Note: the PDK is modified. The flow below ran on IHP SG13G2 with a modified .lib file, in which the cells' delays, pin capacitances and power were randomly rescaled. The results are therefore not those of the original IHP SG13G2. The other PDK files (.lef, .gds, wire RC) are unchanged.

[config.mk]
export PLATFORM = ihp-sg13g2
export DESIGN_NAME = telemetry_scheduler
export DESIGN_NICKNAME = d
export VERILOG_FILES = /design/src/rtl/telemetry_pkg.sv /design/src/rtl/telemetry_strobe_gen.sv /design/src/rtl/telemetry_scheduler.sv
export SDC_FILE = /design/constraint.sdc
export NUM_CORES = 1
export LEC_CHECK = 0
export BUFFER_PORTS_ARGS = -buffer_cell sg13g2_buf_2
export CORE_ASPECT_RATIO = 1.25
export CORE_MARGIN = 20
export CORE_UTILIZATION = 45
export DETAILED_ROUTE_END_ITERATION = 8
export LIB_FILES = /design/modified/sg13g2_stdcell_typ_1p20V_25C.lib
export PLACE_DENSITY = 0.67
export SETUP_SLACK_MARGIN = 0.5
export SLEW_MARGIN = 15
export SYNTH_ARGS = -nofsm -noshare
export SYNTH_HDL_FRONTEND = slang
export SYNTH_SLANG_ARGS = --single-unit
[constraint.sdc]
create_clock -name clk_i -period 3 [get_ports clk_i]
set_clock_uncertainty 0.15 [all_clocks]
set_input_delay 0.75 -clock clk_i [delete_from_list [all_inputs] [get_ports clk_i]]
set_output_delay 0.75 -clock clk_i [all_outputs]
set_load 0.01 [all_outputs]
[src/rtl/telemetry_pkg.sv]
`default_nettype none
// ============================================================================
//  Module      : telemetry_pkg
//  Description : Shared types and constants for the telemetry scheduler.
//                Holds the arbiter state encoding, the serializer word length
//                and the fixed frame marker words used by the serializer.
//  Revision    : 1.0 - initial release
// ============================================================================
package telemetry_pkg;

    // Arbiter states
    typedef enum logic [1:0] {
        ST_IDLE  = 2'd0,
        ST_START = 2'd1,
        ST_BUSY  = 2'd2,
        ST_ACK   = 2'd3
    } arb_state_e;

    // Bits per serialized word
    localparam int WORD_BITS = 16;

    // Frame marker words
    localparam logic [15:0] SYNC_WORD   = 16'hEB90;
    localparam logic [15:0] IDLE_WORD   = 16'hB3A5;
    localparam logic [15:0] END_WORD_HI = 16'hC0FE;
    localparam logic [15:0] END_WORD_LO = 16'hD0CC;

endpackage : telemetry_pkg
`default_nettype wire

[src/rtl/telemetry_strobe_gen.sv]
`default_nettype none
// ============================================================================
//  Module      : telemetry_strobe_gen
//  Description : Free-running pacing strobes for the telemetry serializer.
//                A half-bit cycle counter plus half flag produce the bit
//                toggle and bit strobes; a bit counter and a word counter
//                produce the word and frame-sync strobes. All strobes are
//                registered single-cycle pulses.
//  Ports       : clk_i       - system clock
//                rst_n_i     - asynchronous active-low reset
//                bittogce_o  - end of first half of each bit
//                bitce_o     - end of second half of each bit
//                wordce_o    - coincident with the bitce_o ending bit 15
//                syncce_o    - coincident with the wordce_o ending the frame
//  Revision    : 1.0 - initial release
// ============================================================================
module telemetry_strobe_gen
    import telemetry_pkg::*;
#(
    parameter int HALFBIT_CLKS = 25,
    parameter int FRAME_WORDS  = 64
) (
    input  logic clk_i,
    input  logic rst_n_i,
    output logic bitce_o,
    output logic bittogce_o,
    output logic wordce_o,
    output logic syncce_o
);

    localparam int CYC_W = $clog2(HALFBIT_CLKS);
    localparam int BIT_W = $clog2(WORD_BITS);
    localparam int WRD_W = $clog2(FRAME_WORDS);

    logic [CYC_W-1:0] cyc_q,  cyc_d;
    logic             half_q, half_d;
    logic [BIT_W-1:0] bit_q,  bit_d;
    logic [WRD_W-1:0] word_q, word_d;
    logic             bittog_q, bitce_q, wordce_q, syncce_q;

    logic w_half_end;
    logic w_bit_end;
    logic w_word_end;
    logic w_frame_end;

    always_comb begin
        w_half_end  = (cyc_q == CYC_W'(HALFBIT_CLKS - 1));
        w_bit_end   = w_half_end && half_q;
        w_word_end  = w_bit_end && (bit_q == BIT_W'(WORD_BITS - 1));
        w_frame_end = w_word_end && (word_q == WRD_W'(FRAME_WORDS - 1));

        cyc_d  = w_half_end ? '0 : cyc_q + 1'b1;
        half_d = half_q ^ w_half_end;
        // Bit counter spans exactly one word, so it wraps naturally
        bit_d  = w_bit_end ? bit_q + 1'b1 : bit_q;
        word_d = word_q;
        if (w_word_end) begin
            word_d = w_frame_end ? '0 : word_q + 1'b1;
        end
    end

    always_ff @(posedge clk_i or negedge rst_n_i) begin
        if (!rst_n_i) begin
            cyc_q    <= '0;
            half_q   <= 1'b0;
            bit_q    <= '0;
            word_q   <= '0;
            bittog_q <= 1'b0;
            bitce_q  <= 1'b0;
            wordce_q <= 1'b0;
            syncce_q <= 1'b0;
        end else begin
            cyc_q    <= cyc_d;
            half_q   <= half_d;
            bit_q    <= bit_d;
            word_q   <= word_d;
            // First-half wrap gives the toggle strobe, second-half wrap the bit strobe
            bittog_q <= w_half_end && !half_q;
            bitce_q  <= w_bit_end;
            wordce_q <= w_word_end;
            syncce_q <= w_frame_end;
        end
    end

    assign bittogce_o = bittog_q;
    assign bitce_o    = bitce_q;
    assign wordce_o   = wordce_q;
    assign syncce_o   = syncce_q;

endmodule : telemetry_strobe_gen
`default_nettype wire

[src/rtl/telemetry_scheduler.sv]
`default_nettype none
// ============================================================================
//  Module      : telemetry_scheduler
//  Description : Sequencer and round-robin arbiter for the telemetry
//                serializer. Generates the pacing strobes and grants the
//                serializer to one of NBUF buffer requesters at a time:
//                one start pulse per grant, then waits for done.
//  Build macro : TELEM_TIMEOUT_EN - aborts a transfer after TIMEOUT_WORDS
//                words in BUSY (gen_rst_o pulse, then ack_o with err_o).
//  Ports       : clk_i, rst_n_i          - clock, async active-low reset
//                en_i                    - grant enable
//                req_i[NBUF]             - level requests, held until ack
//                ack_o[NBUF], err_o      - transfer completion / timeout
//                sel_o                   - granted buffer index
//                busy_o, start_o, done_i - serializer handshake
//                gen_rst_o               - serializer sync reset
//                bitce_o, bittogce_o,
//                wordce_o, syncce_o      - serializer strobes
//  Revision    : 1.0 - initial release
// ============================================================================
module telemetry_scheduler
    import telemetry_pkg::*;
#(
    parameter int HALFBIT_CLKS  = 25,
    parameter int FRAME_WORDS   = 64,
    parameter int NBUF          = 2,
    parameter int TIMEOUT_WORDS = 4096,
    localparam int SEL_W        = (NBUF > 1) ? $clog2(NBUF) : 1
) (
    input  logic             clk_i,
    input  logic             rst_n_i,
    input  logic             en_i,
    input  logic [NBUF-1:0]  req_i,
    output logic [NBUF-1:0]  ack_o,
    output logic             err_o,
    output logic [SEL_W-1:0] sel_o,
    output logic             busy_o,
    output logic             start_o,
    input  logic             done_i,
    output logic             gen_rst_o,
    output logic             bitce_o,
    output logic             bittogce_o,
    output logic             wordce_o,
    output logic             syncce_o
);

    localparam int IDX_W = SEL_W + 1;

    logic w_wordce;

    telemetry_strobe_gen #(
        .HALFBIT_CLKS (HALFBIT_CLKS),
        .FRAME_WORDS  (FRAME_WORDS)
    ) u_strobe_gen (
        .clk_i      (clk_i),
        .rst_n_i    (rst_n_i),
        .bitce_o    (bitce_o),
        .bittogce_o (bittogce_o),
        .wordce_o   (w_wordce),
        .syncce_o   (syncce_o)
    );

    assign wordce_o = w_wordce;

    arb_state_e       state_q,   state_d;
    logic [SEL_W-1:0] sel_q,     sel_d;
    logic [SEL_W-1:0] rr_ptr_q,  rr_ptr_d;
    logic             start_q,   start_d;
    logic             busy_q,    busy_d;
    logic [NBUF-1:0]  ack_q,     ack_d;
    logic             gen_rst_q, gen_rst_d;

    logic             w_found;
    logic [SEL_W-1:0] w_grant;
    logic [SEL_W-1:0] w_next_ptr;
    logic [NBUF-1:0]  w_ack_vec;

    // Round-robin search: first active request at or above rr_ptr, with wrap
    always_comb begin
        logic [IDX_W-1:0] idx;
        w_found = 1'b0;
        w_grant = '0;
        idx     = '0;
        for (int i = 0; i < NBUF; i++) begin
            idx = {1'b0, rr_ptr_q} + IDX_W'(i);
            if (idx >= IDX_W'(NBUF)) begin
                idx = idx - IDX_W'(NBUF);
            end
            if (!w_found && req_i[idx[SEL_W-1:0]]) begin
                w_found = 1'b1;
                w_grant = idx[SEL_W-1:0];
            end
        end
    end

    assign w_next_ptr = (sel_q == SEL_W'(NBUF - 1)) ? '0 : sel_q + 1'b1;
    assign w_ack_vec  = {{(NBUF-1){1'b0}}, 1'b1} << sel_q;

`ifdef TELEM_TIMEOUT_EN
    localparam int TO_W = (TIMEOUT_WORDS > 1) ? $clog2(TIMEOUT_WORDS) : 1;

    logic [TO_W-1:0] to_cnt_q, to_cnt_d;
    logic            tout_q,   tout_d;
    logic            err_q,    err_d;
`endif

    // Outputs are registered from the current state, so every handshake
    // output lags its state by one cycle (start_o appears in the first BUSY
    // cycle, ack_o in the cycle after ACK).
    always_comb begin
        state_d   = state_q;
        sel_d     = sel_q;
        rr_ptr_d  = rr_ptr_q;
        gen_rst_d = 1'b0;
        start_d   = (state_q == ST_START);
        busy_d    = (state_q == ST_START) || (state_q == ST_BUSY);
        ack_d     = (state_q == ST_ACK) ? w_ack_vec : '0;
`ifdef TELEM_TIMEOUT_EN
        to_cnt_d  = to_cnt_q;
        tout_d    = tout_q;
        err_d     = (state_q == ST_ACK) && tout_q;
`endif
        case (state_q)
            ST_IDLE: begin
                if (en_i && w_found) begin
                    state_d = ST_START;
                    sel_d   = w_grant;
                end
            end
            ST_START: begin
                state_d = ST_BUSY;
`ifdef TELEM_TIMEOUT_EN
                to_cnt_d = '0;
                tout_d   = 1'b0;
`endif
            end
            ST_BUSY: begin
                // done_i has priority over a timeout in the same cycle
                if (done_i) begin
                    state_d = ST_ACK;
                end
`ifdef TELEM_TIMEOUT_EN
                else if (w_wordce) begin
                    if (to_cnt_q == TO_W'(TIMEOUT_WORDS - 1)) begin
                        state_d   = ST_ACK;
                        tout_d    = 1'b1;
                        gen_rst_d = 1'b1;
                    end else begin
                        to_cnt_d = to_cnt_q + 1'b1;
                    end
                end
`endif
            end
            ST_ACK: begin
                state_d  = ST_IDLE;
                rr_ptr_d = w_next_ptr;
            end
            default: begin
                state_d = ST_IDLE;
            end
        endcase
    end

    always_ff @(posedge clk_i or negedge rst_n_i) begin
        if (!rst_n_i) begin
            state_q   <= ST_IDLE;
            sel_q     <= '0;
            rr_ptr_q  <= '0;
            start_q   <= 1'b0;
            busy_q    <= 1'b0;
            ack_q     <= '0;
            // Serializer is held in reset until the first edge after release
            gen_rst_q <= 1'b1;
        end else begin
            state_q   <= state_d;
            sel_q     <= sel_d;
            rr_ptr_q  <= rr_ptr_d;
            start_q   <= start_d;
            busy_q    <= busy_d;
            ack_q     <= ack_d;
            gen_rst_q <= gen_rst_d;
        end
    end

`ifdef TELEM_TIMEOUT_EN
    always_ff @(posedge clk_i or negedge rst_n_i) begin
        if (!rst_n_i) begin
            to_cnt_q <= '0;
            tout_q   <= 1'b0;
            err_q    <= 1'b0;
        end else begin
            to_cnt_q <= to_cnt_d;
            tout_q   <= tout_d;
            err_q    <= err_d;
        end
    end

    assign err_o = err_q;
`else
    logic w_unused_cfg;
    assign w_unused_cfg = (TIMEOUT_WORDS != 0);
    assign err_o        = 1'b0;
`endif

    assign sel_o     = sel_q;
    assign start_o   = start_q;
    assign busy_o    = busy_q;
    assign ack_o     = ack_q;
    assign gen_rst_o = gen_rst_q;

endmodule : telemetry_scheduler
`default_nettype wire

[ihp-sg13g2_excerpts/config.mk]
# From ihp-sg13g2/config.mk (excerpt)
# The design's config.mk overrides what is set with ?=.
export DONT_USE_CELLS += \
sg13g2_lgcp_1 \
sg13g2_sighold \
sg13g2_slgcp_1 \
sg13g2_dfrbp_2
export IO_PLACER_V ?= Metal2
export IO_PLACER_H ?= Metal3
export CORE_MARGIN ?= 17.5
export PLACE_DENSITY ?= 0.65
export MIN_ROUTING_LAYER    ?= Metal2
export MAX_ROUTING_LAYER    ?= Metal5
[ihp-sg13g2_excerpts/tech.lef]
# From ihp-sg13g2/lef/sg13g2_tech.lef (excerpt)
LAYER Metal2
  TYPE ROUTING ;
  DIRECTION VERTICAL ;
  PITCH 0.48 ;
  WIDTH 0.20 ;
END Metal2
LAYER Metal3
  TYPE ROUTING ;
  DIRECTION HORIZONTAL ;
  PITCH 0.42 ;
  WIDTH 0.20 ;
END Metal3
LAYER Metal4
  TYPE ROUTING ;
  DIRECTION VERTICAL ;
  PITCH 0.48 ;
  WIDTH 0.20 ;
END Metal4
LAYER Metal5
  TYPE ROUTING ;
  DIRECTION HORIZONTAL ;
  PITCH 0.42 ;
  WIDTH 0.20 ;
END Metal5
# From ihp-sg13g2/lef/sg13g2_stdcell.lef (excerpt)
SITE CoreSite
  CLASS CORE ;
  SIZE 0.48 BY 3.78 ;
END CoreSite
[ihp-sg13g2_excerpts/setRC.tcl]
# From ihp-sg13g2/setRC.tcl (excerpt)
# Resistance in kohm and capacitance in pF, per um of wire. Final timing uses extracted values instead.
set_layer_rc -layer Metal2 -resistance 2.53519E-03 -capacitance 1.69121E-04
set_layer_rc -layer Metal3 -resistance 1.54329E-03 -capacitance 1.82832E-04
set_layer_rc -layer Metal4 -resistance 6.31424E-04 -capacitance 1.66454E-04
set_layer_rc -layer Metal5 -resistance 6.84051E-04 -capacitance 8.57431E-05
set_wire_rc -signal -resistance 2.07259E-03 -capacitance 1.73072E-04
set_wire_rc -clock -resistance 2.48603E-03 -capacitance 1.44812E-04
[ihp-sg13g2_excerpts/modified/cells.lib]
/* modified .lib: these are not the original PDK's values */
/* Excerpt of the modified library that the flow read. It holds, for a selection of cell families,
   the type with the most instances after synthesis of run 1. It also covers part of the worst setup
   path after synthesis of run 1. Some of that path's arcs have their delay table, with only the
   index points near the path's slews and loads. Where several tables fit an arc's edges, the
   slowest sets its delay; tables that set no delay on this path are left out. The other tables are
   samples, cut to their first index points. Everything else is left out. */
/* /design/modified/sg13g2_stdcell_typ_1p20V_25C.lib (modified) */
library (sg13g2_stdcell_typ_1p20V_25C) {
  delay_model : table_lookup;
  capacitive_load_unit (1,pf);
  leakage_power_unit : "1pW";
  time_unit : "1ns";
  voltage_unit : "1V";
  nom_voltage : 1.2;
  power_lut_template (POWER_7x7ds1) {
    variable_1 : input_transition_time;
    variable_2 : total_output_net_capacitance;
  }
  lu_table_template (TIMING_DELAY_7x7ds1) {
    variable_1 : input_net_transition;
    variable_2 : total_output_net_capacitance;
  }
  power_lut_template (passive_POWER_7x1ds1) {
    variable_1 : input_transition_time;
  }
  cell (sg13g2_a21oi_1) {
    area : 9.072;
    cell_leakage_power : 62.9624;
    pin (Y) {
      direction : "output";
      function : "!((A1*A2)+B1)";
      timing () {
        related_pin : "A2";
        timing_sense : negative_unate;
        timing_type : combinational;
        cell_fall (TIMING_DELAY_7x7ds1) {
          index_1 ("0.0966, 0.174, 0.3294");
          index_2 ("0.001, 0.0234");
          values ( \
            "0.112414, 0.272154", \
            "0.141757, 0.322281", \
            "0.182568, 0.404948" \
          );
        }
      }
      timing () {
        related_pin : "B1";
        timing_sense : negative_unate;
        timing_type : combinational;
        when : "(A1 * !A2)";
        cell_rise (TIMING_DELAY_7x7ds1) {
          index_1 ("0.0186, 0.0966, 0.174");
          index_2 ("0.001, 0.0234, 0.039");
          values ( \
            "0.0685903, 0.275717, 0.416113", \
            "0.110785, 0.330334, 0.471115", \
            "0.136497, 0.382421, 0.524669" \
          );
        }
      }
    }
    pin (A1) {
      direction : "input";
      capacitance : 0.00322489;
      rise_capacitance : 0.00319493;
      fall_capacitance : 0.00325485;
    }
    pin (A2) {
      direction : "input";
      capacitance : 0.00326295;
      rise_capacitance : 0.00331253;
      fall_capacitance : 0.00321338;
    }
    pin (B1) {
      direction : "input";
      capacitance : 0.00307977;
      rise_capacitance : 0.00315522;
      fall_capacitance : 0.00300434;
    }
  }
  cell (sg13g2_and4_1) {
    area : 14.5152;
    cell_leakage_power : 133.68;
    pin (X) {
      direction : "output";
      function : "(A*B*C*D)";
      timing () {
        related_pin : "A";
        timing_sense : positive_unate;
        timing_type : combinational;
        cell_rise (TIMING_DELAY_7x7ds1) {
          index_1 ("0.0186, 0.0966, 0.174");
          index_2 ("0.001, 0.0234");
          values ( \
            "0.11037, 0.19075", \
            "0.139544, 0.220591", \
            "0.163372, 0.245308" \
          );
        }
      }
      internal_power () {
        related_pin : "D";
        rise_power (POWER_7x7ds1) {
          index_1 ("0.0186, 0.0966");
          index_2 ("0.001, 0.0234, 0.039");
          values ( \
            "0.00691923, 0.00708208, 0.00710784", \
            "0.00678471, 0.00698945, 0.00700923" \
          );
        }
      }
    }
    pin (A) {
      direction : "input";
      capacitance : 0.003057;
      rise_capacitance : 0.00303976;
      fall_capacitance : 0.00307425;
    }
    pin (B) {
      direction : "input";
      capacitance : 0.00321957;
      rise_capacitance : 0.00326404;
      fall_capacitance : 0.00317509;
    }
    pin (C) {
      direction : "input";
      capacitance : 0.00321364;
      rise_capacitance : 0.00327011;
      fall_capacitance : 0.00315716;
    }
    pin (D) {
      direction : "input";
      capacitance : 0.0032239;
      rise_capacitance : 0.00329256;
      fall_capacitance : 0.00315524;
    }
  }
  cell (sg13g2_buf_1) {
    area : 7.2576;
    cell_leakage_power : 62.8807;
    pin (X) {
      direction : "output";
      function : "A";
      timing () {
        related_pin : "A";
        timing_sense : positive_unate;
        timing_type : combinational;
        cell_rise (TIMING_DELAY_7x7ds1) {
          index_1 ("0.0186, 0.0966, 0.174");
          index_2 ("0.001, 0.0234, 0.039");
          values ( \
            "0.0591441, 0.137225, 0.18908", \
            "0.0987394, 0.177581, 0.229521", \
            "0.123508, 0.203227, 0.255068" \
          );
        }
      }
    }
    pin (A) {
      direction : "input";
      capacitance : 0.00339508;
      rise_capacitance : 0.0034391;
      fall_capacitance : 0.00335108;
    }
  }
  cell (sg13g2_dfrbpq_1) {
    area : 48.9888;
    cell_leakage_power : 505.411;
    pin (Q) {
      direction : "output";
      function : "IQ";
      timing () {
        related_pin : "CLK";
        timing_sense : non_unate;
        timing_type : rising_edge;
        cell_rise (TIMING_DELAY_7x7ds1) {
          index_1 ("0.0186, 0.0966");
          index_2 ("0.001, 0.0234");
          values ( \
            "0.128176, 0.181676", \
            "0.158984, 0.212956" \
          );
        }
      }
    }
    pin (CLK) {
      direction : "input";
      capacitance : 0.00396064;
      rise_capacitance : 0.00424617;
      fall_capacitance : 0.00362752;
      internal_power () {
        rise_power (passive_POWER_7x1ds1) {
          index_1 ("0.0186, 0.0966");
          values ( \
            "0.0058548, 0.00565007" \
          );
        }
      }
    }
    pin (D) {
      direction : "input";
      capacitance : 0.00203006;
      rise_capacitance : 0.00201563;
      fall_capacitance : 0.0020445;
    }
    pin (RESET_B) {
      direction : "input";
      capacitance : 0.00727392;
      rise_capacitance : 0.00728812;
      fall_capacitance : 0.00726208;
    }
    ff (IQ,IQN) {
      clear : "RESET_B'";
      clocked_on : "CLK";
      next_state : "D";
    }
  }
  cell (sg13g2_inv_1) {
    area : 5.4432;
    cell_leakage_power : 42.8422;
    pin (Y) {
      direction : "output";
      function : "!(A)";
      timing () {
        related_pin : "A";
        timing_sense : negative_unate;
        timing_type : combinational;
        cell_fall (TIMING_DELAY_7x7ds1) {
          index_1 ("0.0186, 0.0966");
          index_2 ("0.001, 0.0234, 0.039");
          values ( \
            "0.0200826, 0.0728697, 0.107674", \
            "0.040081, 0.119028, 0.157037" \
          );
        }
      }
    }
    pin (A) {
      direction : "input";
      capacitance : 0.00344094;
      rise_capacitance : 0.00350304;
      fall_capacitance : 0.00337885;
    }
  }
  cell (sg13g2_nand3_1) {
    area : 9.072;
    cell_leakage_power : 70.6197;
    pin (Y) {
      direction : "output";
      function : "!(A*B*C)";
      timing () {
        related_pin : "A";
        timing_sense : negative_unate;
        timing_type : combinational;
        cell_rise (TIMING_DELAY_7x7ds1) {
          index_1 ("0.0186, 0.0966, 0.174");
          index_2 ("0.001, 0.0234, 0.039");
          values ( \
            "0.0258748, 0.0902811, 0.133952", \
            "0.0497871, 0.133692, 0.178767", \
            "0.0616529, 0.168188, 0.218458" \
          );
        }
      }
    }
    pin (A) {
      direction : "input";
      capacitance : 0.00351332;
      rise_capacitance : 0.0035572;
      fall_capacitance : 0.00346944;
    }
    pin (B) {
      direction : "input";
      capacitance : 0.00367158;
      rise_capacitance : 0.00380019;
      fall_capacitance : 0.00354297;
    }
    pin (C) {
      direction : "input";
      capacitance : 0.00363459;
      rise_capacitance : 0.00378231;
      fall_capacitance : 0.00348687;
    }
  }
  cell (sg13g2_nor2_1) {
    area : 7.2576;
    cell_leakage_power : 61.3634;
    pin (Y) {
      direction : "output";
      function : "!(A+B)";
    }
    pin (A) {
      direction : "input";
      capacitance : 0.00346638;
      rise_capacitance : 0.00343389;
      fall_capacitance : 0.00349887;
    }
    pin (B) {
      direction : "input";
      capacitance : 0.00332773;
      rise_capacitance : 0.00341176;
      fall_capacitance : 0.00324369;
    }
  }
  cell (sg13g2_nor3_1) {
    area : 9.072;
    pin (Y) {
      direction : "output";
      function : "!(A+B+C)";
      timing () {
        related_pin : "C";
        timing_sense : negative_unate;
        timing_type : combinational;
        cell_rise (TIMING_DELAY_7x7ds1) {
          index_1 ("0.0186, 0.0966, 0.174");
          index_2 ("0.001, 0.0234, 0.039");
          values ( \
            "0.0483736, 0.225195, 0.345415", \
            "0.0703366, 0.251082, 0.371774", \
            "0.08483, 0.277769, 0.398186" \
          );
        }
      }
    }
    pin (A) {
      direction : "input";
      capacitance : 0.00343252;
      rise_capacitance : 0.00338595;
      fall_capacitance : 0.00347907;
    }
    pin (B) {
      direction : "input";
      capacitance : 0.00344538;
      rise_capacitance : 0.00343442;
      fall_capacitance : 0.00345634;
    }
    pin (C) {
      direction : "input";
      capacitance : 0.00330459;
      rise_capacitance : 0.00339285;
      fall_capacitance : 0.00321633;
    }
  }
  cell (sg13g2_o21ai_1) {
    area : 9.072;
    cell_leakage_power : 88.648;
    pin (Y) {
      direction : "output";
      function : "!((A1+A2)*B1)";
      timing () {
        related_pin : "A1";
        timing_sense : negative_unate;
        timing_type : combinational;
        cell_rise (TIMING_DELAY_7x7ds1) {
          index_1 ("0.0186, 0.0966");
          index_2 ("0.001, 0.0234");
          values ( \
            "0.104941, 0.351094", \
            "0.149697, 0.40197" \
          );
        }
      }
    }
    pin (A1) {
      direction : "input";
      capacitance : 0.00394471;
      rise_capacitance : 0.00405309;
      fall_capacitance : 0.00383634;
    }
    pin (A2) {
      direction : "input";
      capacitance : 0.0039085;
      rise_capacitance : 0.00412722;
      fall_capacitance : 0.00368978;
    }
    pin (B1) {
      direction : "input";
      capacitance : 0.00375527;
      rise_capacitance : 0.00386056;
      fall_capacitance : 0.00364998;
    }
  }
  cell (sg13g2_tiehi) {
    area : 7.2576;
    cell_leakage_power : 34.259;
    pin (L_HI) {
      direction : "output";
      function : "1";
    }
  }
  cell (sg13g2_xnor2_1) {
    area : 14.5152;
    cell_leakage_power : 120.756;
    pin (Y) {
      direction : "output";
      function : "!(A^B)";
      timing () {
        related_pin : "A";
        timing_sense : non_unate;
        timing_type : combinational;
        cell_rise (TIMING_DELAY_7x7ds1) {
          index_1 ("0.0186, 0.0966, 0.174");
          index_2 ("0.001, 0.0234");
          values ( \
            "0.0440608, 0.150996", \
            "0.0663696, 0.177052", \
            "0.0802282, 0.199557" \
          );
        }
      }
      internal_power () {
        related_pin : "B";
        rise_power (POWER_7x7ds1) {
          index_1 ("0.0186, 0.0966, 0.174");
          index_2 ("0.001, 0.0234");
          values ( \
            "0.00469325, 0.00467374", \
            "0.00449431, 0.00458732", \
            "0.0044976, 0.00459555" \
          );
        }
      }
    }
    pin (A) {
      direction : "input";
      capacitance : 0.00612775;
      rise_capacitance : 0.00616393;
      fall_capacitance : 0.00609157;
    }
    pin (B) {
      direction : "input";
      capacitance : 0.00554626;
      rise_capacitance : 0.00556947;
      fall_capacitance : 0.00552304;
    }
  }
}
Results with the modified .lib:
## Word level (Yosys, flattened, before mapping)

Cells that the tools add are included.

| word-level totals | value |
|---|---|
| bits of input ports | 6 |
| bits in registers | 29 |

| cells by class | value |
|---|---|
| equal/unequal tests | 8 |
| bitwise operators | 1 |
| reduce and logical (&&, ||, !) cells | 12 |
| mux-type cells | 17 |
| magnitude comparators | 4 |
| $add $sub $neg | 7 |
| shift operators | 1 |

Operators with widths:

| kind | number |
|---|---|
| $mux 1 | 11 |
| $pmux 2 s4 | 1 |
| $add 6x1->6 const B | 1 |
| $eq 6x6->1 const B | 1 |
| $logic_and 1x1->1 | 6 |
| $mux 2 | 3 |
| $mux 6 | 1 |
| $add 5x1->5 const B | 1 |
| $eq 5x5->1 const B | 1 |
| $mux 5 | 1 |
| $add 4x1->4 const B | 1 |
| $eq 2x2->1 const B | 2 |
| $eq 4x4->1 const B | 1 |
| $lt 1x2->1 const B | 2 |
| $ne 2x2->1 const B | 2 |
| $reduce_and 2->1 | 2 |
| $add 1x1->2 const B | 1 |
| $eq 2x1->1 const B | 1 |
| $ge 1x2->1 const B | 1 |
| $ge 2x2->1 const B | 1 |
| $logic_not 1->1 | 2 |
| $logic_not 2->1 | 1 |
| $shl 1x1->2 const A | 1 |
| $sub 1x1->1 const B | 2 |
| other kinds (3) | 3 |

## Logic depth before layout (Yosys ltp)

Gate-level depths: netlist of run 1.

| depth | value |
|---|---|
| word-level depth | 11 |
| gate-level depth with buffers | 4 |
| mapped depth without buffers | 4 |

## By module

From an unflattened synthesis of run 1, not the netlist that was laid out.

| second synthesis, totals | value |
|---|---|
| cell total of the unflattened synthesis | 101 |
| area, all modules | 2,179.1 µm² |

By module, submodules not included:

| module | times used | cells an instance | area an instance (µm²) |
|---|---|---|---|
| telemetry_strobe_gen | 1 | 71 | 1,547.7 |
| telemetry_scheduler | 1 | 30 | 631.4 |

## Worst setup path after synthesis of run 1

OpenSTA, ideal clock, no wires.

| timing path | value |
|---|---|
| path kind | input -> register |
| start | input en_i |
| end | register sel_q, in the netlist sel_o |
| path buffers | 0 |
| slack | 1.637 ns |
| arrival | 1.101 ns |
| cell stages on the path | 4 |
| cells stage by stage | inv_1 nor3_1 a21oi_1 a21oi_1 |

| on the way | value |
|---|---|
| word-level cells in the longest chain between the ends | 2 |

Ends and longest elaborated chain:

| what | line | RTL |
|---|---|---|
| start, declared | telemetry_scheduler.sv:32 | `input logic en_i,` |
| $logic_and 1x1->1 | telemetry_scheduler.sv:125 | `if (en_i && w_found) begin` |
| $reduce_and 2->1 (no source line) | - |  |
| end signal, assigned | telemetry_scheduler.sv:176 | `sel_q <= sel_d;` |
| end, declared | telemetry_scheduler.sv:66 | `logic [SEL_W-1:0] sel_q, sel_d;` |

No other way between the ends.
A chain may end at the register's enable or synchronous reset.

## Worst setup path after layout of run 1

| timing path | value |
|---|---|
| start | register sel_q, in the netlist sel_o |
| end | output sel_o |

RTL lines:

| what | line | RTL |
|---|---|---|
| end, declared | telemetry_scheduler.sv:36 | `output logic [SEL_W-1:0] sel_o,` |

No word-level cell between the ends.

## Cells and area after synthesis of run 1, for the excerpt's cell types

Cells by type:

| library cell | number | total area (µm²) |
|---|---|---|
| dfrbpq_1 | 29 | 1,420.7 |
| xnor2_1 | 9 | 130.6 |
| nor2_1 | 7 | 50.8 |
| a21oi_1 | 6 | 54.4 |
| nand3_1 | 6 | 54.4 |
| and4_1 | 4 | 58.1 |
| inv_1 | 4 | 21.8 |
| nor3_1 | 3 | 27.2 |
| o21ai_1 | 2 | 18.1 |
| buf_1 | 1 | 7.3 |
| tiehi | 1 | 7.3 |
| types not in the excerpt (12) | 27 | 319.3 |
| total | 99 | 2,170.0 |

## Cell delays on the worst setup path before layout of run 1

OpenSTA, ideal clock, no wires.

| launch | value |
|---|---|
| path kind | input -> register |
| arrival at the input port | 0.7500 ns |

Arc by arc:

| library cell | arc | edges | slew at the input (ns) | fanout | output load (pF) | arc delay (ns) |
|---|---|---|---|---|---|---|
| inv_1 | A to Y | rise to fall | 0.0000 | 1 | 0.0032 | 0.0199 |
| nor3_1 | C to Y | fall to rise | 0.0134 | 2 | 0.0065 | 0.0903 |
| a21oi_1 | A2 to Y | rise to fall | 0.1096 | 1 | 0.0030 | 0.1319 |
| a21oi_1 | B1 to Y | fall to rise | 0.0747 | 1 | 0.0020 | 0.1087 |

| end of the path | value |
|---|---|
| arrival | 1.1009 ns |
| required time | 2.7383 ns |
| slack | 1.6374 ns |

Results with the modified .lib:
==> results.sh, run 1 <==
export IMPL_drive_above_1_share_pct=24.0
export IMPL_post_cts_setup_buffer_count=0
export IMPL_synth_area_leaders="dfrbpq_1 65%, xnor2_1 6.0%, xor2_1 4.0%"
export IMPL_synth_compound_area_share_pct=4.60
export IMPL_avgSynthCellArea_um2=21.9
export IMPL_layout_min_cycle_time_ns=1.48
export IMPL_utilization_pct=55.9
export IMPL_place_area_um2=2330
export IMPL_die_y_um=118
export IMPL_clkLatencyLatePin_ns=0.29
export IMPL_synth_comb_area_leader="simple AND/OR/NAND/NOR gates"
export IMPL_taps=0
export IMPL_htree_levels=3
export IMPL_grt_max_degree=9
export IMPL_rr_worst_depth=4
export IMPL_final_nets=134
export IMPL_grt_setup_unrepaired="false"
export IMPL_ys_seq_elements=29
export IMPL_hold_depth=1
export IMPL_antenna_cells=0
export IMPL_wire_per_inst_um=22.1
export IMPL_syn2layout_area_growth_pct=14.5
export IMPL_peakVddDrop_uv=1760
export IMPL_fin_tns_setup_ns=0
export IMPL_power_density_nw_per_um2=239
export IMPL_fanout_violations=0
export IMPL_design_area_um2=2490
export IMPL_yosysTopAreaCellShare_pct=65.5
export IMPL_initial_core_util_pct=48.8
export IMPL_cp_data_arrival_time_ns=0.58
export IMPL_cts_hold_buf=0
export IMPL_crit_path_max_fanout=4
export IMPL_grt_ovfl_total=0
export IMPL_drc_errors=0
export IMPL_regToRegStartpoint="u_strobe_gen.cyc_q[2]"
export IMPL_place_congestion=0.510
export IMPL_die_area_um2=12000
export IMPL_cts_tree="done"
export IMPL_drt_pass1_iterations=4
export IMPL_vias=768
export IMPL_cts_sinks=29
export IMPL_antenna_found_initial=0
export IMPL_total_leakage_power_nw=86.2
export IMPL_min_to="u_strobe_gen.word_q[3]"
export IMPL_hold_path_class="flop to flop"
export IMPL_ant_nets=0
export IMPL_drtIter0Drc=59
export IMPL_outcome="finished, final reports clean"
export IMPL_critical_path_buf_inv_count=1
export IMPL_tightest_slew_ns=0.364
export IMPL_path_cells="buf_2"
export IMPL_cpPeakStageDelay_ns=0.18
export IMPL_worst_setup_path_type="flop to output port"
export IMPL_die_w_um=102
export IMPL_yosysMostFrequentCell="dfrbpq_1"
export IMPL_critPathTopFamily="flip-flops"
export IMPL_cp_required_ns=2.10
export IMPL_r2r_end="u_strobe_gen.word_q[2]"
export IMPL_endpoint_kind="output port"
export IMPL_syn_area_um2=2170
export IMPL_cts_repair_resize_count=0
export IMPL_root_buffer="buf_4"
export IMPL_finalMaxSlewViolations=0
export IMPL_synthSimpleGateAreaFrac_pct=17.9
export IMPL_synth_main_ff_cell="dfrbpq_1"
export IMPL_synthTopCellsByCount="29 x dfrbpq_1, 9 x xnor2_1, 7 x nor2_1"
export IMPL_ys_warn_count=1
export IMPL_wl_um=2850
export IMPL_fin_crit_sh_pct=49.4
export IMPL_power_uw=593
export IMPL_cap_violations=0
export IMPL_core_um2=4450
export IMPL_rows=19
export IMPL_setup_violations=0
export IMPL_synth_xor_area_share_pct=10.0
export IMPL_crit_slowest_cell="dfrbpq_1"
export IMPL_syn_nets=105
export IMPL_place_hpwl_um=2160
export IMPL_cts_buffers=9
export IMPL_synth_mux_area_fraction_pct=0
export IMPL_grt_usage_pct=3.73
export IMPL_seq_area_frac_synth_pct=65.5
export IMPL_portBuffers=15
export IMPL_startpoint_type="flop"
export IMPL_clockBufferDepth=2
export IMPL_viasPerCell=5.95
export IMPL_hold_ws_ns=0.0838
export IMPL_io_pins=17
export IMPL_fill_cells=239
export IMPL_hold_start="u_strobe_gen.word_q[3]"
export IMPL_max_slew_margin_rel_pct=85.5
export IMPL_postSynthCellCount=99
export IMPL_yosysUniqueCellTypes=23
export IMPL_hold_violations=0
export IMPL_fmax_mhz=675
export IMPL_path_depth=1
export IMPL_path_clk_slew_ns=0.05
export IMPL_rrSetupSlack_ns=1.75
export IMPL_netlist_top_cell_by_area="dfrbpq_1"
export IMPL_grt_pass1_vias=774
export IMPL_grt_pass1_wl_um=4700
metal layers:
layer	wire [um]	track usage (%)	share of wire, %
Metal2	1540	9.88	54
Metal3	1310	5.63	46
Metal4	6	0	0.21
Metal5	0	0	0
where the power goes:
part,switching [mW],internal [mW]
sequential,0.0286,0.308
combinational,0.0326,0.0259
clock,0.110,0.0884
through the flow:
step | std cells | worst slack (ns)
after floorplan | 99 | 1.64
after global routing | 129 | 1.47
after detailed placement | 117 | 1.40
final | 129 | 1.52
after CTS | 129 | 1.50
after global placement | 117 | 1.41
sequential cells by signal (all words and copies together), names as in the netlist:
| name | flops |
|---|---|
| u_strobe_gen.word_q | 6 |
| u_strobe_gen.cyc_q | 5 |
| u_strobe_gen.bit_q | 4 |
| ack_o | 2 |
| state_q | 2 |
| busy_o | 1 |
| gen_rst_o | 1 |
| rr_ptr_q | 1 |
| sel_o | 1 |
| start_o | 1 |
| u_strobe_gen.bitce_o | 1 |
| u_strobe_gen.bittogce_o | 1 |
| u_strobe_gen.half_q | 1 |
| u_strobe_gen.syncce_o | 1 |
| u_strobe_gen.wordce_o | 1 |
cell usage in the layout (no fill, tap or decap), drive strengths merged, types with 2 or more instances in the layout:
cell and n:
xnor2 9, inv 4, and4 5, nand3 6
nand4 3, nand2b 2, nor2 7, nor3 3
a21oi 6, xor2 6, dfrbpq 29, nand2 5
buf 31, and3 2, nor2b 3, o21ai 2
kinds of logic after synthesis:
| family | count (synthesis) |
|---|---|
| AND/OR/NAND/NOR | 38 |
| flip-flops | 29 |
| XOR/XNOR | 15 |
| AO/OA/AOI/OAI | 10 |
| buffers and inverters | 5 |
| other | 2 |
final cells by class:
| cell class | count | area [um2] | area share [%] |
|---|---|---|---|
| sequential | 29 | 1420 | 57.2 |
| multi-input combinational | 63 | 706 | 28.4 |
| timing repair buffer | 19 | 165 | 6.64 |
| inverter | 4 | 21.8 | 0.876 |
| clock buffer | 12 | 158 | 6.35 |
| tie | 2 | 14.5 | 0.584 |
worst max-delay path by stage:
stage          startpoint                     to  slack, ns
4_1_cts             sel_o                  sel_o       1.50
6_report            sel_o                  sel_o       1.52
3_5_place_dp      rst_n_i  u_strobe_gen.cyc_q[1]       1.40
2_1_floorplan        en_i                  sel_o       1.64
3_3_place_gp      rst_n_i  u_strobe_gen.cyc_q[2]       1.41
5_1_grt             sel_o                  sel_o       1.47
Note: power is estimated with default switching activity, not from simulation.
==> run 2: changes to the inputs <==
Settings changed: ABC_AREA from default to 1, CORE_ASPECT_RATIO 1.25 to default.
Clock period 3 ns to 1.52 ns, I/O delays scaled along.
Results with the modified .lib:
==> run 2 against run 1 <==
- largest cell class unchanged
- count of clock-buffer cells in the layout unchanged
- core utilization up 0.71 points
- highest routed layer is now Metal3
- largest power group unchanged
- sequential share of layout area up 0.11 points
- worst hold slack worse by 0.0036 ns
- flip-flop and latch count unchanged
- design area up 0.44%
==> results.sh, run 2 <==
export IMPL_syn_area_um2=2150
export IMPL_max_slew_margin_rel_pct=92.8
export IMPL_fmax_mhz=897
export IMPL_grt_pass1_wl_um=4540
export IMPL_root_buffer="buf_2"
export IMPL_cts_tree="done"
export IMPL_fin_tns_setup_ns=0
export IMPL_final_common_cell="buf_2"
export IMPL_die_y_um=109
export IMPL_synth_main_ff_cell="dfrbpq_1"
export IMPL_synthTopCellsByCount="29 x dfrbpq_1, 13 x inv_1, 13 x nand2_1, 12 x xnor2_1, 11 x nor2_1"
export IMPL_syn2layout_area_growth_pct=16.3
export IMPL_hold_depth=1
export IMPL_rr_worst_depth=6
export IMPL_dp_cells=127
export IMPL_drc_errors=0
export IMPL_synth_area_leaders="dfrbpq_1 66%, xnor2_1 8.1%, nand2_1 4.4%"
export IMPL_vias=735
export IMPL_cap_violations=0
export IMPL_clockBufferDepth=2
export IMPL_core_um2=4410
export IMPL_die_w_um=109
export IMPL_layout_common_cells="31 x buf_2, 24 x dfrbpq_1, 12 x inv_1, 12 x xnor2_1, 11 x nor2_1"
export IMPL_r2r_end="u_strobe_gen.word_q[1]"
export IMPL_fin_ws_ns=0.405
export IMPL_clkLatencyLatePin_ns=0.31
export IMPL_grt_pass1_vias=774
export IMPL_syn_nets=115
export IMPL_place_hpwl_um=2080
export IMPL_register_area_um2=1430
export IMPL_fill_cells=251
export IMPL_hold_violations=0
export IMPL_multi_input_area_um2=651
export IMPL_path_cells="inv_2, buf_2"
export IMPL_yosysMostFrequentCell="dfrbpq_1"
export IMPL_yosysTopAreaCellShare_pct=66.2
export IMPL_fin_cells=144
export IMPL_rows=17
export IMPL_final_nets=149
export IMPL_netlist_top_cell_by_area="dfrbpq_1"
export IMPL_fin_crit_sh_pct=73.3
export IMPL_endpoint_kind="output port"
export IMPL_viasPerCell=5.10
export IMPL_die_area_um2=11900
export IMPL_critical_path_buf_inv_count=2
export IMPL_fanout_violations=0
export IMPL_portBuffers=15
export IMPL_hold_start="u_strobe_gen.cyc_q[0]"
export IMPL_drive_above_1_share_pct=35.4
export IMPL_antenna_found_initial=0
export IMPL_utilization_pct=56.6
export IMPL_total_leakage_power_nw=83.7
export IMPL_grt_ovfl_total=0
export IMPL_reg_top3="u_strobe_gen.word_q: 6 flops, u_strobe_gen.cyc_q: 5 flops, u_strobe_gen.bit_q: 4 flops"
export IMPL_min_to="u_strobe_gen.cyc_q[0]"
export IMPL_hold_path_class="flop to flop"
export IMPL_cts_buffers=9
export IMPL_ys_warn_count=1
export IMPL_taps=0
export IMPL_cp_data_arrival_time_ns=0.58
export IMPL_htree_levels=3
export IMPL_hold_ws_ns=0.0802
export IMPL_wire_per_inst_um=19.5
export IMPL_startpoint_type="flop"
export IMPL_cpPeakStageDelay_ns=0.16
export IMPL_path_depth=2
export IMPL_antenna_cells=0
export IMPL_ant_nets=0
export IMPL_initial_core_util_pct=48.7
export IMPL_ys_seq_elements=29
export IMPL_grt_max_degree=9
export IMPL_rrSetupSlack_ns=0.50
export IMPL_drtIter0Drc=30
export IMPL_cp_required_ns=0.99
export IMPL_critPathTopFamily="flip-flops"
export IMPL_cts_sinks=29
export IMPL_crit_path_max_fanout=1
export IMPL_regToRegStartpoint="u_strobe_gen.cyc_q[0]"
export IMPL_path_clk_slew_ns=0.07
export IMPL_worst_setup_path_type="flop to output port"
export IMPL_grt_setup_unrepaired="true"
export IMPL_yosysUniqueCellTypes=21
export IMPL_postSynthCellCount=109
export IMPL_drt_pass1_iterations=2
export IMPL_io_pins=17
export IMPL_largest_register_ffs=6
export IMPL_seq_area_frac_synth_pct=66.2
export IMPL_finalMaxSlewViolations=0
export IMPL_grt_usage_pct=3.63
export IMPL_avgSynthCellArea_um2=19.7
export IMPL_tightest_slew_ns=0.181
export IMPL_peakVddDrop_uv=3030
export IMPL_setup_violations=0
export IMPL_place_congestion=0.504
export IMPL_crit_slowest_cell="dfrbpq_1"
export IMPL_place_ws_ns=0.383
export IMPL_outcome="finished, final reports clean"
export IMPL_layout_min_cycle_time_ns=1.11
export IMPL_power_density_nw_per_um2=435
export IMPL_regMostFlops="u_strobe_gen.word_q"
export IMPL_wl_um=2810
[run 2: cell count changes in the layout (fill, tap and decap cells not counted), sizes merged, moves of 2 or more]
cell | before | now
inv | 4 | 14
nand4 | 3 | 0
xnor2 | 9 | 12
xor2 | 6 | 1
nor2 | 7 | 12
and3 | 2 | 0
nor2b | 3 | 9
a21oi | 6 | 3
nand2 | 5 | 16
and4 | 5 | 0
buf | 31 | 36
nand3 | 6 | 2
[run 2: kinds of logic (layout without fill, tap and decap cells)]
| logic type | count (synthesis) | in the layout | synth area share, % |
|---|---|---|---|
| buffers and inverters | 15 | 50 | 3.97 |
| AOI/OAI and AO/OA | 4 | 4 | 1.69 |
| other | 2 | 2 | 0.676 |
| DFF | 29 | 29 | 66.2 |
| muxes | 1 | 1 | 0.845 |
| and+or+nand+nor | 45 | 45 | 17.8 |
| xor gates and xnor gates | 13 | 13 | 8.79 |
[run 2: layer usage]
metal | wire (um) | track usage [%] | up-vias
Metal1 | - | - | 419
Metal2 | 1570 | 9.08 | 316
Metal3 | 1250 | 5.83 | 0
Metal4 | 0 | 0 | 0
Metal5 | 0 | 0 | -
[run 2: how the worst max path moves through the flow]
stage / from / to / slack [ns]
2_1_floorplan: u_strobe_gen.cyc_q[0] / u_strobe_gen.word_q[1] / 0.52
3_3_place_gp: u_strobe_gen.cyc_q[0] / u_strobe_gen.word_q[4] / 0.44
3_5_place_dp: u_strobe_gen.cyc_q[0] / u_strobe_gen.word_q[4] / 0.38
4_1_cts: gen_rst_o / gen_rst_o / 0.39
5_1_grt: gen_rst_o / gen_rst_o / 0.34
6_report: gen_rst_o / gen_rst_o / 0.41
[run 2: repair_timing]
item | in CTS | in global routing
endpoints found under the setup margin | 17 | 20
setup buffers | 3 | 2
hold buffers | 0 | 0
resized for setup | 4 | 11
pin swaps | 2 | 4
[run 2: metrics by stage]
| step | total power, mW | instance area (um2) |
|---|---|---|
| after global routing | 1.15 | 2500 |
| after floorplan | 0.708 | 2150 |
| after global placement | 0.772 | 2310 |
| final | 1.09 | 2500 |
| after CTS | 1.11 | 2450 |
| after detailed placement | 0.780 | 2310 |
[run 2: layout make-up]
type	count	area share (%)
sequential	29	57.3
multi-input combinational	63	26.1
timing repair buffer	24	8.36
clock buffer	12	4.36
inverter	14	3.34
tie	2	0.581
[run 2: where the power goes]
group | switching [mW] | internal [mW]
logic | 0.0888 | 0.0527
clock network | 0.209 | 0.106
registers | 0.0267 | 0.603
==> run 3: changes to the inputs <==
Settings changed: ABC_AREA 1 to 0, CORE_ASPECT_RATIO from default to 1.25.
Clock period 1.52 ns to 1.1 ns, I/O delays scaled along.
Results with the modified .lib:
==> run 3 against run 2 <==
- the flow now finishes with violations (setup timing)
- count of clock-buffer cells in the layout up 4
- critical path depth is 2 higher
- design area rose by 18%
- critical endpoint is now u_strobe_gen.bit_q[1]
- largest power group unchanged
- flip-flop and latch count did not move
- sequential power rose by 47%
- non-clock buffer count rose by 16
- worst hold slack lost 0.017 ns
- final cell count increased by 6.9%
- sequential share of layout area down 8.7 points
==> results.sh, run 3 (same netlist as run 1, synthesis figures left out) <==
export IMPL_cpPeakStageDelay_ns=0.26
export IMPL_place_hpwl_um=2280
export IMPL_total_leakage_power_nw=74.6
export IMPL_vias=847
export IMPL_cp_required_ns=1.13
export IMPL_root_buffer="buf_4"
export IMPL_ant_nets=0
export IMPL_crit_slowest_cell="nor4_2"
export IMPL_drtIter0Drc=5
export IMPL_layout_common_cells="23 x dfrbpq_1, 17 x buf_2, 16 x buf_1"
export IMPL_hold_path_class="input pin to flop"
export IMPL_cap_violations=0
export IMPL_crit_path_end="u_strobe_gen.bit_q[1]"
export IMPL_cts_sinks=29
export IMPL_grt_pass1_vias=821
export IMPL_peakVddDrop_uv=8860
export IMPL_rrSetupSlack_ns=-0.007
export IMPL_wl_metal4_um=137
export IMPL_place_ws_ns=-0.000243
export IMPL_die_y_um=118
export IMPL_place_area_um2=2460
export IMPL_clkLatencyLatePin_ns=0.29
export IMPL_largest_register_ffs=6
export IMPL_regToRegStartpoint="u_strobe_gen.cyc_q[1]"
export IMPL_cp_data_arrival_time_ns=1.14
export IMPL_path_cells="nand2b_2, nor4_2, buf_1, xor2_1"
export IMPL_path_depth=4
export IMPL_critical_path_buf_inv_count=1
export IMPL_reg_top3="u_strobe_gen.word_q: 6 flops, u_strobe_gen.cyc_q: 5 flops, u_strobe_gen.bit_q: 4 flops"
export IMPL_core_um2=4450
export IMPL_grt_ovfl_total=0
export IMPL_tightest_slew_ns=0.307
export IMPL_rr_worst_depth=4
export IMPL_cts_tree="done"
export IMPL_portBuffers=15
export IMPL_taps=0
export IMPL_wl_metal2_um=1860
export IMPL_path_clk_slew_ns=0.05
export IMPL_grt_setup_unrepaired="true"
export IMPL_r2r_end="u_strobe_gen.bit_q[1]"
export IMPL_outcome="complete, but fails checks"
export IMPL_fanout_violations=0
export IMPL_fin_tns_setup_ns=-0.00925
export IMPL_initial_core_util_pct=48.8
export IMPL_worst_setup_path_type="flop to flop"
export IMPL_die_w_um=102
export IMPL_io_pins=17
export IMPL_fin_cells=154
export IMPL_fin_crit_sh_pct=101
export IMPL_clockBufferDepth=2
export IMPL_wl_metal3_um=1330
export IMPL_power_density_nw_per_um2=652
export IMPL_finalMaxSlewViolations=0
export IMPL_critPathTopFamily="simple AND/OR/NAND/NOR gates"
export IMPL_dp_cells=125
export IMPL_layout_min_cycle_time_ns=1.11
export IMPL_design_area_um2=2950
export IMPL_grt_max_degree=9
export IMPL_antenna_found_initial=0
export IMPL_viasPerCell=5.50
export IMPL_drc_errors=0
export IMPL_critPathLaunch="u_strobe_gen.cyc_q[1]"
export IMPL_violations="setup timing"
export IMPL_drive_above_1_share_pct=40.9
export IMPL_setup_violations=2
export IMPL_rows=19
export IMPL_cts_hold_buf=0
export IMPL_startpoint_type="flop"
export IMPL_drt_pass1_iterations=4
export IMPL_htree_levels=3
export IMPL_syn2layout_area_growth_pct=35.8
export IMPL_antenna_cells=0
export IMPL_final_nets=155
export IMPL_wire_per_inst_um=21.6
export IMPL_grt_pass1_wl_um=5140
export IMPL_hold_violations=0
export IMPL_wl_um=3330
export IMPL_max_slew_margin_rel_pct=87.8
export IMPL_grt_usage_pct=4.12
export IMPL_place_congestion=0.509
export IMPL_fin_ws_ns=-0.00742
export IMPL_crit_path_max_fanout=8
export IMPL_endpoint_kind="flop"
export IMPL_regMostFlops="u_strobe_gen.word_q"
export IMPL_fmax_mhz=903
export IMPL_final_common_cell="dfrbpq_1"
export IMPL_cts_buffers=9
export IMPL_die_area_um2=12000
## run 3: cell type report
type	count	area [um2]
sequential	29	1430
inverter	4	23.6
multi-input combinational	63	764
clock buffer	16	187
tie	2	14.5
fill	221	1500
timing repair buffer	40	526
## run 3: worst reg2reg max path: stages, from the launching register on
cell      delay [ns]
dfrbpq_2        0.16
nand2b_2        0.14
nor4_2          0.26
buf_1           0.18
xor2_1          0.11
## run 3: layer usage
metal | track usage [%] | vias up | part of all wire, %
Metal5 | 0 | - | 0
Metal1 | - | 467 | -
Metal4 | 0 | 2 | 4.1
Metal2 | 11.1 | 356 | 56
Metal3 | 6.08 | 22 | 40
## run 3: how the worst min path moves through the flow
stage | startpoint | endpoint | slack [ns] | depth (start not counted)
final | done_i | state_q[0] | 0.06 | 3
after global routing | done_i | state_q[0] | 0.04 | 3
after CTS | done_i | state_q[0] | 0.05 | 3
after detailed placement | u_strobe_gen.word_q[3] | u_strobe_gen.word_q[3] | 0.08 | 1
after global placement | u_strobe_gen.word_q[3] | u_strobe_gen.word_q[3] | 0.07 | 1
after floorplan | u_strobe_gen.word_q[3] | u_strobe_gen.word_q[3] | 0.06 | 1
## run 3: metrics by stage
| step | hold slack (ns) | util, % | total power, mW |
|---|---|---|---|
| floorplan | 0.0649 | - | 1.01 |
| detailed placement | 0.0772 | 55.4 | 1.12 |
| CTS | 0.0464 | 63.4 | 1.86 |
| finish | 0.0636 | 66.3 | 1.92 |
| global placement | 0.0743 | 55.4 | 1.11 |
| global route | 0.0418 | 66.3 | 2.03 |
## run 3: repair_timing
action,CTS,global route
setup endpoints to repair,39,53
pin swaps,8,7
gates resized for setup,17,14
setup buffers,8,5
## run 3: report_power, final
part	total [mW]	internal (mW)	switching (mW)
Clock	0.593	0.269	0.323
Sequential	0.927	0.846	0.0809
Combinational	0.401	0.215	0.186
